$ cat config.mk
export PLATFORM = ihp-sg13g2
export DESIGN_NAME = sync_fifo
export DESIGN_NICKNAME = d
export VERILOG_FILES = /design/src/rtl/sync_fifo.sv
export SDC_FILE = /design/constraint.sdc
export NUM_CORES = 1
export LEC_CHECK = 0
export BUFFER_PORTS_ARGS = -buffer_cell sg13g2_buf_2
export CAP_MARGIN = 20
export CORE_AREA = 18 18 434 437
export CTS_CLUSTER_SIZE = 7
export DETAILED_ROUTE_END_ITERATION = 16
export DIE_AREA = 0 0 452 455
export PLACE_DENSITY = 0.75
export REMOVE_ABC_BUFFERS = 1
export SYNTH_ARGS = -nofsm -noshare
export SYNTH_HDL_FRONTEND = slang
export SYNTH_SLANG_ARGS = --single-unit
export TNS_END_PERCENT = 5
$ cat constraint.sdc
create_clock -name clk -period 2.23 [get_ports clk]
set_clock_uncertainty 0.15 [all_clocks]
set_input_delay 0.1115 -clock clk [delete_from_list [all_inputs] [get_ports clk]]
set_output_delay 0.1115 -clock clk [all_outputs]
set_load 0.03 [all_outputs]
$ cat src/rtl/sync_fifo.sv
`default_nettype none
// ============================================================================
// Module      : sync_fifo
// Description : Single-clock FIFO with flush. The head entry is read
//               straight from storage registers, so it is valid whenever
//               the FIFO is not empty and carries no input-to-output path.
//   clk, reset      : clock, synchronous active-high reset
//   flush           : empty the FIFO (overrides push/pop)
//   push, push_data : write request (ignored when full)
//   pop             : discard head (ignored when empty)
//   head            : oldest entry
//   full/empty/count: occupancy from the registered count
// Revision    : 1.0 - initial release
// ============================================================================
module sync_fifo #(
  parameter int WIDTH = 69,
  parameter int DEPTH = 16   // power of two, >= 2
) (
  input  logic                   clk,
  input  logic                   reset,
  input  logic                   flush,
  input  logic                   push,
  input  logic [WIDTH-1:0]       push_data,
  input  logic                   pop,
  output logic [WIDTH-1:0]       head,
  output logic                   full,
  output logic                   empty,
  output logic [$clog2(DEPTH):0] count
);

  localparam int               PW       = $clog2(DEPTH);
  localparam int               CNTW     = PW + 1;
  localparam logic [CNTW-1:0]  FULL_CNT = CNTW'(DEPTH);

  logic [WIDTH-1:0] mem_q [DEPTH];
  logic [WIDTH-1:0] mem_d [DEPTH];
  logic [PW-1:0]    wr_ptr_q, wr_ptr_d;
  logic [PW-1:0]    rd_ptr_q, rd_ptr_d;
  logic [CNTW-1:0]  count_q, count_d;
  logic             push_ok;
  logic             pop_ok;

  assign full    = (count_q == FULL_CNT);
  assign empty   = (count_q == '0);
  assign count   = count_q;
  assign head    = mem_q[rd_ptr_q];
  assign push_ok = push && !full;
  assign pop_ok  = pop && !empty;

  always_comb begin
    mem_d    = mem_q;
    wr_ptr_d = wr_ptr_q;
    rd_ptr_d = rd_ptr_q;
    count_d  = count_q;
    if (flush) begin
      wr_ptr_d = '0;
      rd_ptr_d = '0;
      count_d  = '0;
    end else begin
      if (push_ok) begin
        mem_d[wr_ptr_q] = push_data;
        wr_ptr_d        = wr_ptr_q + PW'(1);
      end
      if (pop_ok) begin
        rd_ptr_d = rd_ptr_q + PW'(1);
      end
      case ({push_ok, pop_ok})
        2'b10:   count_d = count_q + CNTW'(1);
        2'b01:   count_d = count_q - CNTW'(1);
        default: count_d = count_q;
      endcase
    end
  end

  always_ff @(posedge clk) begin
    if (reset) begin
      wr_ptr_q <= '0;
      rd_ptr_q <= '0;
      count_q  <= '0;
    end else begin
      wr_ptr_q <= wr_ptr_d;
      rd_ptr_q <= rd_ptr_d;
      count_q  <= count_d;
    end
  end

  // Storage needs no reset: entries are only read below the valid count.
  always_ff @(posedge clk) begin
    mem_q <= mem_d;
  end

endmodule
`default_nettype wire

== Word-level counts from Yosys, hierarchy flattened ==
Index checks and enable logic that the tools add are counted.
Cells by class
  $add $sub $neg: 4
  multipliers: 0
  div/mod/pow operators: 0
  $lt $le $gt $ge: 3
  equal/unequal tests: 3
  shift operators: 0
  mux-type cells: 7
  bitwise operators: 3
  reduce and logical (&&, ||, !) cells: 9
Operator list (number)
  $bwmux W1104: 1
  $bmux W69 S4: 1
  $demux W69 S4: 1
  $mux W69: 3
  $ge A5 B5 Y1 const B: 2
  $not A4 Y5: 2
  $pmux W5 S2: 1
  $add A4 B1 Y4 const B: 2
  $add A5 B1 Y5 const B: 1
  $eq A5 B5 Y1 const B: 1
  $logic_not A5 Y1: 1
  $lt A5 B1 Y1 const B: 1
  $sub A5 B1 Y5 const B: 1
  $logic_and A1 B1 Y1: 3
  $eq A2 B1 Y1 const B: 1
  $eq A2 B2 Y1 const B: 1
  $logic_not A1 Y1: 2
  $reduce_and A2 Y1: 1
  $reduce_bool A2 Y1: 1
  $reduce_or A2 Y1: 1
  $not A1 Y1: 1
Storage, ports and cells
  register bits after elaboration: 1117
  latch bits: 0
  RAM bits: 0
  memory bits (read-only): 0
  bits of input ports: 74
  word-level logic and storage cells: 48
  memories: 0

== Longest topological paths before layout ==
Gate-level depths: netlist (run 1).
  depth in word-level cells: 6
  depth in mapped cells: 11

== Worst setup path before layout (run 1) ==
OpenSTA, ideal clock, no wires.
  path type: reg-to-reg
  start point: register count_q[0] (netlist: count[0])
  end point: register mem_q[58] in the netlist's numbering
  library setup time: 0.122 ns
  arrival time: 1.431 ns
  data required time: 1.958 ns
  slack: 0.527 ns
  cell stages (with the launch flop): 12
  clock period less this slack: 1.703 ns
  cell sequence: dfrbpq_1 > buf_16 > or4_1 > buf_8 > o21ai_1 > buf_4 > buf_16 > or3_2 > buf_16 > buf_16 > buf_16 > mux2_1
Between the ends
  cells in the longest elaborated chain, start to end: 4
RTL lines
  start: declaration: line 39  | logic [CNTW-1:0] count_q, count_d;
  start signal: assignment: line 83  | count_q <= count_d;
  $eq A5 B5 Y1: line 43  | assign full = (count_q == FULL_CNT);
  $logic_not A1 Y1: line 47  | assign push_ok = push && !full;
  $logic_and A1 B1 Y1: line 47
  $reduce_and A2 Y1 (no source line)
  end signal: assignment: line 89  | mem_q <= mem_d;
  end: declaration: line 35  | logic [WIDTH-1:0] mem_q [DEPTH];
Every way passes these cells.
A chain may end at the register's enable or synchronous reset.

== Worst setup path after layout (run 1) ==
  start point: register rd_ptr_q[0]
  end point: output head[57]
Between the ends
  cells in the longest elaborated chain, start to end: 4
RTL lines
  start: declaration: line 38  | logic [PW-1:0] rd_ptr_q, rd_ptr_d;
  start signal: assignment: line 82  | rd_ptr_q <= rd_ptr_d;
  $not A4 Y5 (implied by the code): line 46  | assign head = mem_q[rd_ptr_q];
  $bmux W69 S4: line 46
  $mux W69 (implied by the code) (2 in a row): line 46
  end: declaration: line 25  | output logic [WIDTH-1:0] head,
Every way passes these cells. The select of a mux whose other input is x is not followed.

==> impl_metrics.py, run 1 <==
metrics = {
    "grt": {
        "grt_usage_pct": 10.4,
        "grt_pass1_vias": 32900,
        "grt-ovfl-total": 0,
        "antenna_found_initial": 0,
        "grt_pass1_wl_mm": 252,
        "grt_max_degree": 17,
    },
    "logic_synthesis": {
        "avgSynthCellArea_um2": 28.5,
        "yosysUniqueCellTypes": 37,
        "synth_warnings": 1,
        "synth_area_um2": 94300,
        "synth_seq_cells": 1117,
        "netlist_instances": 3311,
        "yosysSeqAreaShare_pct": 58.0,
    },
    "sta": {
        "finalSetupTns_ns": 0,
        "timing.final.crit_share_pct": 92.7,
        "finalSetupViolCount": 0,
        "rsz0062_at_grt": "true",
        "drv_slew": 0,
        "max_freq_ghz": 0.484,
        "drv_fanout": 1,
        "hold_viol": 0,
        "fin_crit_ns": 2.07,
        "worstMarginPinSlew_ns": 0.666,
        "slew_headroom_pct": 73.4,
    },
    "place": {
        "gp_congestion": 0.465,
        "hpwl_mm": 122,
        "place_area_um2": 103000,
        "dp_cells": 4693,
        "port_buffers": 149,
    },
    "route": {
        "drt_wl_total_mm": 168,
        "wl_per_cell_um": 33.6,
        "vias": 29400,
        "drt-metal2-wl_mm": 87.6,
        "maxUsedRoutingLayer": "Metal5",
        "wl_metal3_mm": 77.8,
        "drt_iter0_drc": 1234,
        "metal4_length_mm": 2.10,
        "remaining_drc_errors": 0,
        "viasPerCell": 5.90,
        "antenna_left": 0,
        "dr.pass1.iters": 5,
    },
    "cells_and_area": {
        "layout.cells.non_filler": 4985,
        "antennaDiodeCount": 0,
        "area_growth_pct": 21.1,
        "stdcell_area_um2": 114000,
        "utilization_pct": 66.1,
        "fillers": 7271,
        "multiInputGateArea_um2": 34100,
        "layout_commonest_cell": "mux2_1",
        "final_nets": 5060,
        "seq_area_um2": 54700,
        "layout-drive-gt1-share_pct": 12.1,
        "layout_common_cells": "mux2_1, tiehi, dfrbpq_1, buf_1, buf_2",
    },
    "clock_tree": {
        "insertion_delay_ns": 0.42,
        "cts_buffer_depth": 4,
        "clock-sinks": 1117,
        "htreeDepth": 5,
        "cts_buffers": 209,
        "cts_tree": "done",
        "path_clk_slew_ns": 0.02,
        "cts-root-buf": "buf_16",
    },
    "setup_path": {
        "slowest_delay_ns": 0.26,
        "cp_data_arrival_time_ns": 1.81,
        "crit_type": "reg2out",
        "worst-path-buf-inv": 5,
        "critPathCaptureType": "primary output",
        "cpMaxStageDelayCell": "mux4_1",
        "start_kind": "register",
        "crit_family": "buffers and inverters",
        "path_cells": "buf_8 -> buf_8 -> buf_8 -> buf_4 -> mux4_1 -> a22oi_1 -> nand2_1 -> buf_2",
        "path_max_fanout": 8,
        "path_common_cell": "buf_8",
        "worstPathRequired_ns": 1.97,
    },
    "die": {
        "ios": 150,
        "die_h_um": 455,
        "die_area_um2": 206000,
        "die_x_um": 452,
        "nWellTaps": 0,
        "rows": 110,
        "coreArea_um2": 173000,
        "start_util_pct": 54.6,
    },
    "status": {
        "status": "complete, but fails checks",
        "violations": "fanout limit",
    },
    "pwr": {
        "power_uw": 50500,
        "p_leak_uw": 4.58,
        "irDropWorstVdd_v": 0.00815,
        "power.density_nw_per_um2": 442,
    },
    "flow_run": {
        "drv_cap": 0,
    },
    "hold_path": {
        "hold_path.class": "in2reg",
    },
}
## stage by stage
step	worst slack [ns]	hold WS, ns
final	0.162	0.109
after global routing	-0.0268	0.0364
after CTS	0.000633	0.0208
after detailed placement	0.0466	0.159
after global placement	0.0956	0.158
after floorplan	-5.44	0.0907
## state kept, by name (all words and copies together) (netlist names)
name,flops
wr_ptr_q,4
mem_q,1104
count,5
rd_ptr_q,4
## cells by family after synthesis
kind of cell,Yosys count,synth area share (%)
AO/OA/AOI/OAI,169,1.89
AND/OR/NAND/NOR,232,2.20
XOR/XNOR,4,0.0616
buffers and inverters,404,5.85
other,1,0.00770
flip-flops,1117,58.0
multiplexers,1384,32.0
## final timing paths
check / from / to / slack (ns) / depth (start not counted)
setup / recovery: rd_ptr_q[0]$_SDFFE_PP0P_ / head[57] / 0.16 / 8
hold / removal: push_data[16] / mem_q[499]$_DFFE_PP_ / 0.11 / 3
hold reg to reg: mem_q[229]$_DFFE_PP_ / mem_q[229]$_DFFE_PP_ / 0.16 / 1
setup reg to reg: count[1]$_SDFFE_PP0P_ / mem_q[6]$_DFFE_PP_ / 0.18 / 8
## synthesized netlist by cell type
cell	number	share of area [%]
a21o_1	2	0.027
a21oi_1	8	0.077
a21oi_2	1	0.015
a221oi_1	2	0.031
a22oi_1	126	1.4
and2_1	5	0.048
and3_2	3	0.040
and4_1	1	0.015
buf_1	212	1.6
buf_16	31	1.5
buf_2	47	0.45
buf_4	44	0.68
buf_8	62	1.6
dfrbpq_1	1117	58
inv_1	8	0.046
mux2_1	1132	22
mux4_1	252	10
nand2_1	90	0.69
nand2b_1	27	0.26
nand3_1	32	0.31
nand3b_1	12	0.16
nand4_1	6	0.069
nor2_1	15	0.12
nor2_2	1	0.012
nor2b_1	8	0.077
nor3_1	2	0.019
nor3_2	3	0.052
nor4_1	1	0.012
nor4_2	2	0.046
o21ai_1	30	0.29
or2_1	16	0.15
or3_1	3	0.040
or3_2	3	0.046
or4_1	1	0.015
or4_2	1	0.017
tiehi	1	0.0077
xnor2_1	4	0.062
## power breakdown
part / internal [µW] / switching, µW / total [µW]
Clock: 13700 / 6380 / 20000
Combinational: 1040 / 1120 / 2160
Sequential: 28100 / 244 / 28300
Total: 42800 / 7750 / 50500
## worst reg2reg max path, stage delays in order, from the launching register on
cell and delay, ns:
dfrbpq_1 0.24, or4_1 0.31, o21ai_1 0.17, buf_8 0.12, buf_1 0.14, or3_2 0.24, buf_4 0.19, buf_2 0.18
mux2_1 0.19
## timing repair
item / in CTS / in global routing
setup buffers: 0 / 5
pin swaps: 1 / 6
setup endpoints to repair: 56 / 199
hold buffers: 77 / 0
endpoints found under the hold margin: 704 / 0
resized for setup: 18 / 39
## routing by layer
layer,global-route usage [%],vias to the layer above
Metal5,0,-
Metal4,0.0899,4
Metal3,17.8,296
Metal2,24.1,13600
Metal1,-,15600
## area by class of cell
class / count / share of cell area, %
Clock buffer: 210 / 8.32
Inverter: 8 / 0.0381
Multi-Input combinational cell: 1789 / 29.9
Sequential cell: 1117 / 47.9
Tie cell: 1117 / 7.10
Timing Repair Buffer: 744 / 6.76
No activity file was read; power rests on OpenSTA's default activity.
==> run 2: changes to the inputs <==
==> constraint.sdc (replaced) <==
create_clock -name clk -period 2.4 [get_ports clk]
set_clock_uncertainty 0.15 [all_clocks]
set_input_delay 0.12 -clock clk [delete_from_list [all_inputs] [get_ports clk]]
set_output_delay 0.12 -clock clk [all_outputs]
set_load 0.03 [all_outputs]
==> impl_metrics.py, run 2 (same netlist as run 1, synthesis figures left out) <==
metrics = {
    "grt": {
        "grt_max_degree": 17,
        "antenna_found_initial": 0,
        "grt_util_metal2_pct": 23.4,
        "grt_pass1_wl_mm": 249,
        "grt-ovfl-total": 0,
        "grt_pass1_vias": 32500,
        "grt_use_metal3_pct": 17.8,
        "grtUsagemetal4_pct": 0.146,
        "top_usage_layer": "Metal2",
        "grt_usage_pct": 10.2,
    },
    "setup_path": {
        "cp_data_arrival_time_ns": 1.96,
        "rrSetupSlack_ns": 0.20,
        "cpMaxStageDelayCell": "mux4_1",
        "start_kind": "register",
        "critPathCaptureType": "primary output",
        "worstPathRequired_ns": 2.13,
        "path_max_fanout": 7,
        "path_cells": "buf_8 -> buf_2 -> buf_1 -> mux4_1 -> a22oi_1 -> nand2_1 -> buf_2",
        "slowest_delay_ns": 0.31,
        "crit_type": "reg2out",
        "path_common_cell": "buf_2",
    },
    "place": {
        "gp_congestion": 0.473,
        "hpwl_mm": 121,
        "dp_cells": 4694,
        "place_ws_ns": -0.0918,
        "port_buffers": 149,
    },
    "pwr": {
        "p_leak_uw": 4.59,
        "power.density_nw_per_um2": 412,
        "irDropWorstVdd_v": 0.00970,
    },
    "cells_and_area": {
        "layout_commonest_cell": "mux2_1",
        "fillers": 7302,
        "layout_common_cells": "mux2_1, tiehi, dfrbpq_1, buf_1, buf_2",
        "utilization_pct": 65.8,
        "area_growth_pct": 20.7,
        "largest_register": "mem_q",
        "layout-drive-gt1-share_pct": 11.2,
        "final_nets": 5061,
        "largest_reg_flops": 1104,
        "antennaDiodeCount": 0,
        "multiInputGateArea_um2": 34100,
        "seq_area_um2": 54700,
        "layout.cells.non_filler": 4986,
    },
    "clock_tree": {
        "clock-sinks": 1117,
        "cts-root-buf": "buf_16",
        "insertion_delay_ns": 0.41,
        "htreeDepth": 5,
        "path_clk_slew_ns": 0.02,
        "cts_buffer_depth": 4,
        "cts_tree": "done",
        "cts_buffers": 209,
    },
    "die": {
        "start_util_pct": 54.6,
        "rows": 110,
        "coreArea_um2": 173000,
        "nWellTaps": 0,
        "die_h_um": 455,
        "ios": 150,
        "die_x_um": 452,
        "die_area_um2": 206000,
    },
    "route": {
        "antenna_left": 0,
        "drt_iter0_drc": 1083,
        "dr.pass1.iters": 7,
        "viasPerCell": 5.83,
        "drt_wl_total_mm": 166,
        "remaining_drc_errors": 0,
        "wl_per_cell_um": 33.2,
        "vias": 29100,
    },
    "sta": {
        "drv_fanout": 1,
        "worstMarginPinSlew_ns": 0.697,
        "hold_viol": 0,
        "slew_headroom_pct": 72.2,
        "rsz0062_at_grt": "true",
        "setup_ws_ns": 0.166,
        "max_freq_ghz": 0.448,
        "fin_crit_ns": 2.23,
        "drv_slew": 0,
        "timing.final.crit_share_pct": 93.1,
        "finalSetupViolCount": 0,
    },
    "status": {
        "violations": "fanout limit",
        "status": "complete, but fails checks",
    },
    "hold_path": {
        "hold_path.class": "in2reg",
    },
    "flow_run": {
        "drv_cap": 0,
    },
}
==> run 2: cell types whose count changed in the layout (fill, tap and decap cells not counted), sizes merged <==
cell         before  now
buf             877  875
dlygate4sd3      77   80
==> run 2: final cells by class <==
cell class                 instances  area share, %
clock buffer                     210           8.35
timing repair buffer             745           6.46
tie                             1117           7.12
inverter                           8         0.0383
multi-input combinational       1789           29.9
sequential                      1117           48.1
==> run 2: report_power, final <==
part,switching (µW),internal [µW]
Combinational,1040,957
Sequential,227,26100
Clock,5890,12700
==> run 2: timing repair <==
item	in CTS	in global routing
hold buffers	80	0
endpoints found under the hold margin	747	0
endpoints found under the setup margin	113	109
pin swaps	1	1
gates resized for setup	12	12
setup buffers	0	2
==> run 2: metal layers <==
metal | wire, µm | share of wire, %
Metal4 | 1740 | 1.1
Metal2 | 86000 | 52
Metal3 | 77800 | 47
Metal5 | 0 | 0
==> run 2: path summary, 6_finish.rpt <==
path                                to  depth (start not counted)                      from
hold / removal    mem_q[576]$_DFFE_PP_                          3             push_data[24]
hold reg to reg   mem_q[396]$_DFFE_PP_                          1      mem_q[396]$_DFFE_PP_
setup / recovery              head[67]                          7  rd_ptr_q[1]$_SDFFE_PP0P_
setup reg to reg  mem_q[819]$_DFFE_PP_                          6     count[1]$_SDFFE_PP0P_
==> run 2: worst max-delay path, delay by kind of cell, from the launching register on <==
| kind | cells | cell delay, ns |
|---|---|---|
| buf+inv | 4 | 0.73 |
| compound gates | 1 | 0.08 |
| simple gates | 1 | 0.17 |
| flops | 1 | 0.27 |
| mux | 1 | 0.31 |
==> run 2: through the flow <==
stage                     setup TNS, ns  area [µm²]  hold WS, ns  total power, µW
final                                 0      114000        0.119            46900
after global routing           -0.00206      114000       0.0479            47900
after CTS                         -3.60      114000       0.0229            47000
after detailed placement          -3.34      103000        0.159            28400
after global placement            -3.41      103000        0.158            28400
after floorplan                 -925.61       96900       0.0992            27800
==> run 3: changes to the inputs <==
--- a/config.mk
+++ b/config.mk
@@ -5,13 +5,15 @@
 export SDC_FILE = /design/constraint.sdc
 export NUM_CORES = 1
 export LEC_CHECK = 0
+export ABC_AREA = 1
 export BUFFER_PORTS_ARGS = -buffer_cell sg13g2_buf_2
 export CAP_MARGIN = 20
-export CORE_AREA = 18 18 434 437
+export CORE_AREA = 18 18 412 415
+export CTS_BUF_LIST = sg13g2_buf_16
 export CTS_CLUSTER_SIZE = 7
 export DETAILED_ROUTE_END_ITERATION = 16
-export DIE_AREA = 0 0 452 455
-export PLACE_DENSITY = 0.75
+export DIE_AREA = 0 0 430 433
+export PLACE_DENSITY = 0.86
 export REMOVE_ABC_BUFFERS = 1
 export SYNTH_ARGS = -nofsm -noshare
 export SYNTH_HDL_FRONTEND = slang
==> impl_metrics.py, run 3 <==
metrics = {
    "die": {
        "rows": 104,
        "start_util_pct": 64.7,
        "coreArea_um2": 155000,
        "die_h_um": 433,
        "nWellTaps": 0,
        "die_area_um2": 186000,
        "die_x_um": 430,
        "ios": 150,
    },
    "logic_synthesis": {
        "synth_seq_cells": 1117,
        "synth_top_cell_by_area": "dfrbpq_1",
        "yosys-top-cells-area": "dfrbpq_1, o21ai_1, nand2_1",
        "synth-main-ff-cell": "dfrbpq_1",
        "netlist_instances": 5685,
        "yosysSeqAreaShare_pct": 54.7,
        "yosysMostFrequentCell": "nand2_1",
        "avgSynthCellArea_um2": 17.6,
        "netlist.area_leader.share_pct": 54.7,
        "yosysUniqueCellTypes": 30,
        "synth_common_cells": "nand2_1, o21ai_1, dfrbpq_1, nand3_1, nand2b_1",
        "synth_warnings": 1,
        "synth_area_um2": 100000,
    },
    "sta": {
        "worstMarginPinSlew_ns": 0.435,
        "rsz0062_at_grt": "true",
        "drv_fanout": 1,
        "hold_viol": 0,
        "setup_ws_ns": 0.119,
        "finalSetupViolCount": 0,
        "drv_slew": 0,
        "max_freq_ghz": 0.438,
        "timing.final.crit_share_pct": 95.0,
        "fin_crit_ns": 2.28,
        "slew_headroom_pct": 82.6,
    },
    "setup_path": {
        "crit_type": "reg2out",
        "critPathCaptureType": "primary output",
        "worstPathRequired_ns": 2.13,
        "start_kind": "register",
        "startpoint": "rd_ptr_q[2]$_SDFFE_PP0P_",
        "cp_data_arrival_time_ns": 2.01,
        "path_max_fanout": 8,
        "r2r_start": "count[2]$_SDFFE_PP0P_",
        "rr_worst_depth": 12,
    },
    "route": {
        "dr.pass1.iters": 5,
        "drt_wl_total_mm": 217,
        "vias": 47200,
        "antenna_left": 0,
        "viasPerCell": 6.22,
        "remaining_drc_errors": 0,
        "drt_iter0_drc": 3547,
        "wl_per_cell_um": 28.5,
    },
    "cells_and_area": {
        "area_growth_pct": 16.8,
        "largest_register": "mem_q",
        "layout.cells.non_filler": 7590,
        "layout_commonest_cell": "nand2_1",
        "layout_common_cells": "nand2_1, o21ai_1, tiehi, dfrbpq_1, buf_1",
        "antennaDiodeCount": 0,
        "fillers": 6103,
        "largest_reg_flops": 1104,
        "final_nets": 7665,
        "layout-drive-gt1-share_pct": 8.16,
    },
    "clock_tree": {
        "clock-sinks": 1117,
        "cts_tree": "done",
        "cts_buffer_depth": 4,
        "cts-root-buf": "buf_16",
        "insertion_delay_ns": 0.41,
        "htreeDepth": 5,
        "cts_buffers": 209,
        "path_clk_slew_ns": 0.02,
    },
    "hold_path": {
        "hold_path.class": "in2reg",
        "hp-start": "push_data[23]",
        "hold_depth": 4,
    },
    "status": {
        "status": "complete, but fails checks",
        "violations": "fanout limit",
    },
    "grt": {
        "grt_max_degree": 17,
        "grt-ovfl-total": 0,
        "grt_pass1_wl_mm": 331,
        "grt_usage_pct": 14.7,
        "antenna_found_initial": 0,
        "grt_pass1_vias": 45900,
    },
    "flow_run": {
        "drv_cap": 0,
    },
    "pwr": {
        "power_uw": 47300,
        "power.density_nw_per_um2": 404,
        "irDropWorstVdd_v": 0.0168,
        "p_leak_uw": 3.24,
    },
    "place": {
        "place_ws_ns": 0.178,
        "gp_congestion": 0.482,
        "hpwl_mm": 154,
        "dp_cells": 7307,
        "port_buffers": 149,
    },
}
run 3: report_power, final:
group / total [µW] / switching [µW] / internal (µW)
clock: 18700 / 6000 / 12700
sequential: 26300 / 239 / 26100
combinational: 2320 / 1510 / 813
total: 47300 / 7740 / 39600
run 3: what timing repair did:
item | in CTS | in global routing
hold buffers | 73 | 0
setup buffers | 0 | 0
gates resized for setup | 36 | 39
endpoints found under the hold margin | 623 | 0
endpoints found under the setup margin | 45 | 55
run 3: final cells by class:
cell class | count | area (µm²) | area share [%]
clock buffer | 209 | 9480 | 8.11
clock inverter | 1 | 10.9 | 0.00931
inverter | 115 | 642 | 0.549
multi-input combinational | 3914 | 33900 | 28.9
sequential | 1117 | 54700 | 46.8
tie | 1117 | 8110 | 6.93
timing repair buffer | 1117 | 10100 | 8.66
run 3: layer usage:
metal	share of wire (%)	routed length (µm)	track usage, %
Metal5	0.11	234	0
Metal4	7.4	16000	0.839
Metal3	42	90500	22.1
Metal2	51	110000	37.1
run 3: final timing paths:
path / to / slack (ns)
worst max-delay path: head[51] / 0.12
worst max register to register: mem_q[985]$_DFFE_PP_ / 0.16
worst min register to register: mem_q[263]$_DFFE_PP_ / 0.13
worst min-delay path: mem_q[989]$_DFFE_PP_ / 0.13
run 3: worst max-delay path: stages (launching register included):
cell and delay (ns):
dfrbpq_1 0.31, buf_2 0.22, buf_1 0.22, buf_1 0.20, buf_2 0.18, a21oi_1 0.06, nand3_1 0.05, nand3_1 0.14
nand2_1 0.08, buf_2 0.13
run 3: metrics by stage:
step           instance area, µm²  util (%)  setup TNS [ns]  hold slack, ns
2_1_floorplan               97300         -         -516.67           0.116
3_3_place_gp               106000      68.6               0           0.124
3_5_place_dp               106000      68.6               0           0.129
4_1_cts                    117000      75.5               0          0.0509
5_1_grt                    117000      75.6        -0.00533          0.0569
6_report                   117000      75.6               0           0.126
run 3: kinds of logic (layout without fill, tap and decap cells):
kind of cell	after synthesis	in the layout	share of synthesized area [%]
multiplexers	16	16	0.290
other	1	1117	0.00725
AND/OR/NAND/NOR	2261	2261	18.1
AO/OA/AOI/OAI	1634	1634	15.4
XOR/XNOR	3	3	0.0435
buffers and inverters	653	1442	11.5
flip-flops	1117	1117	54.7
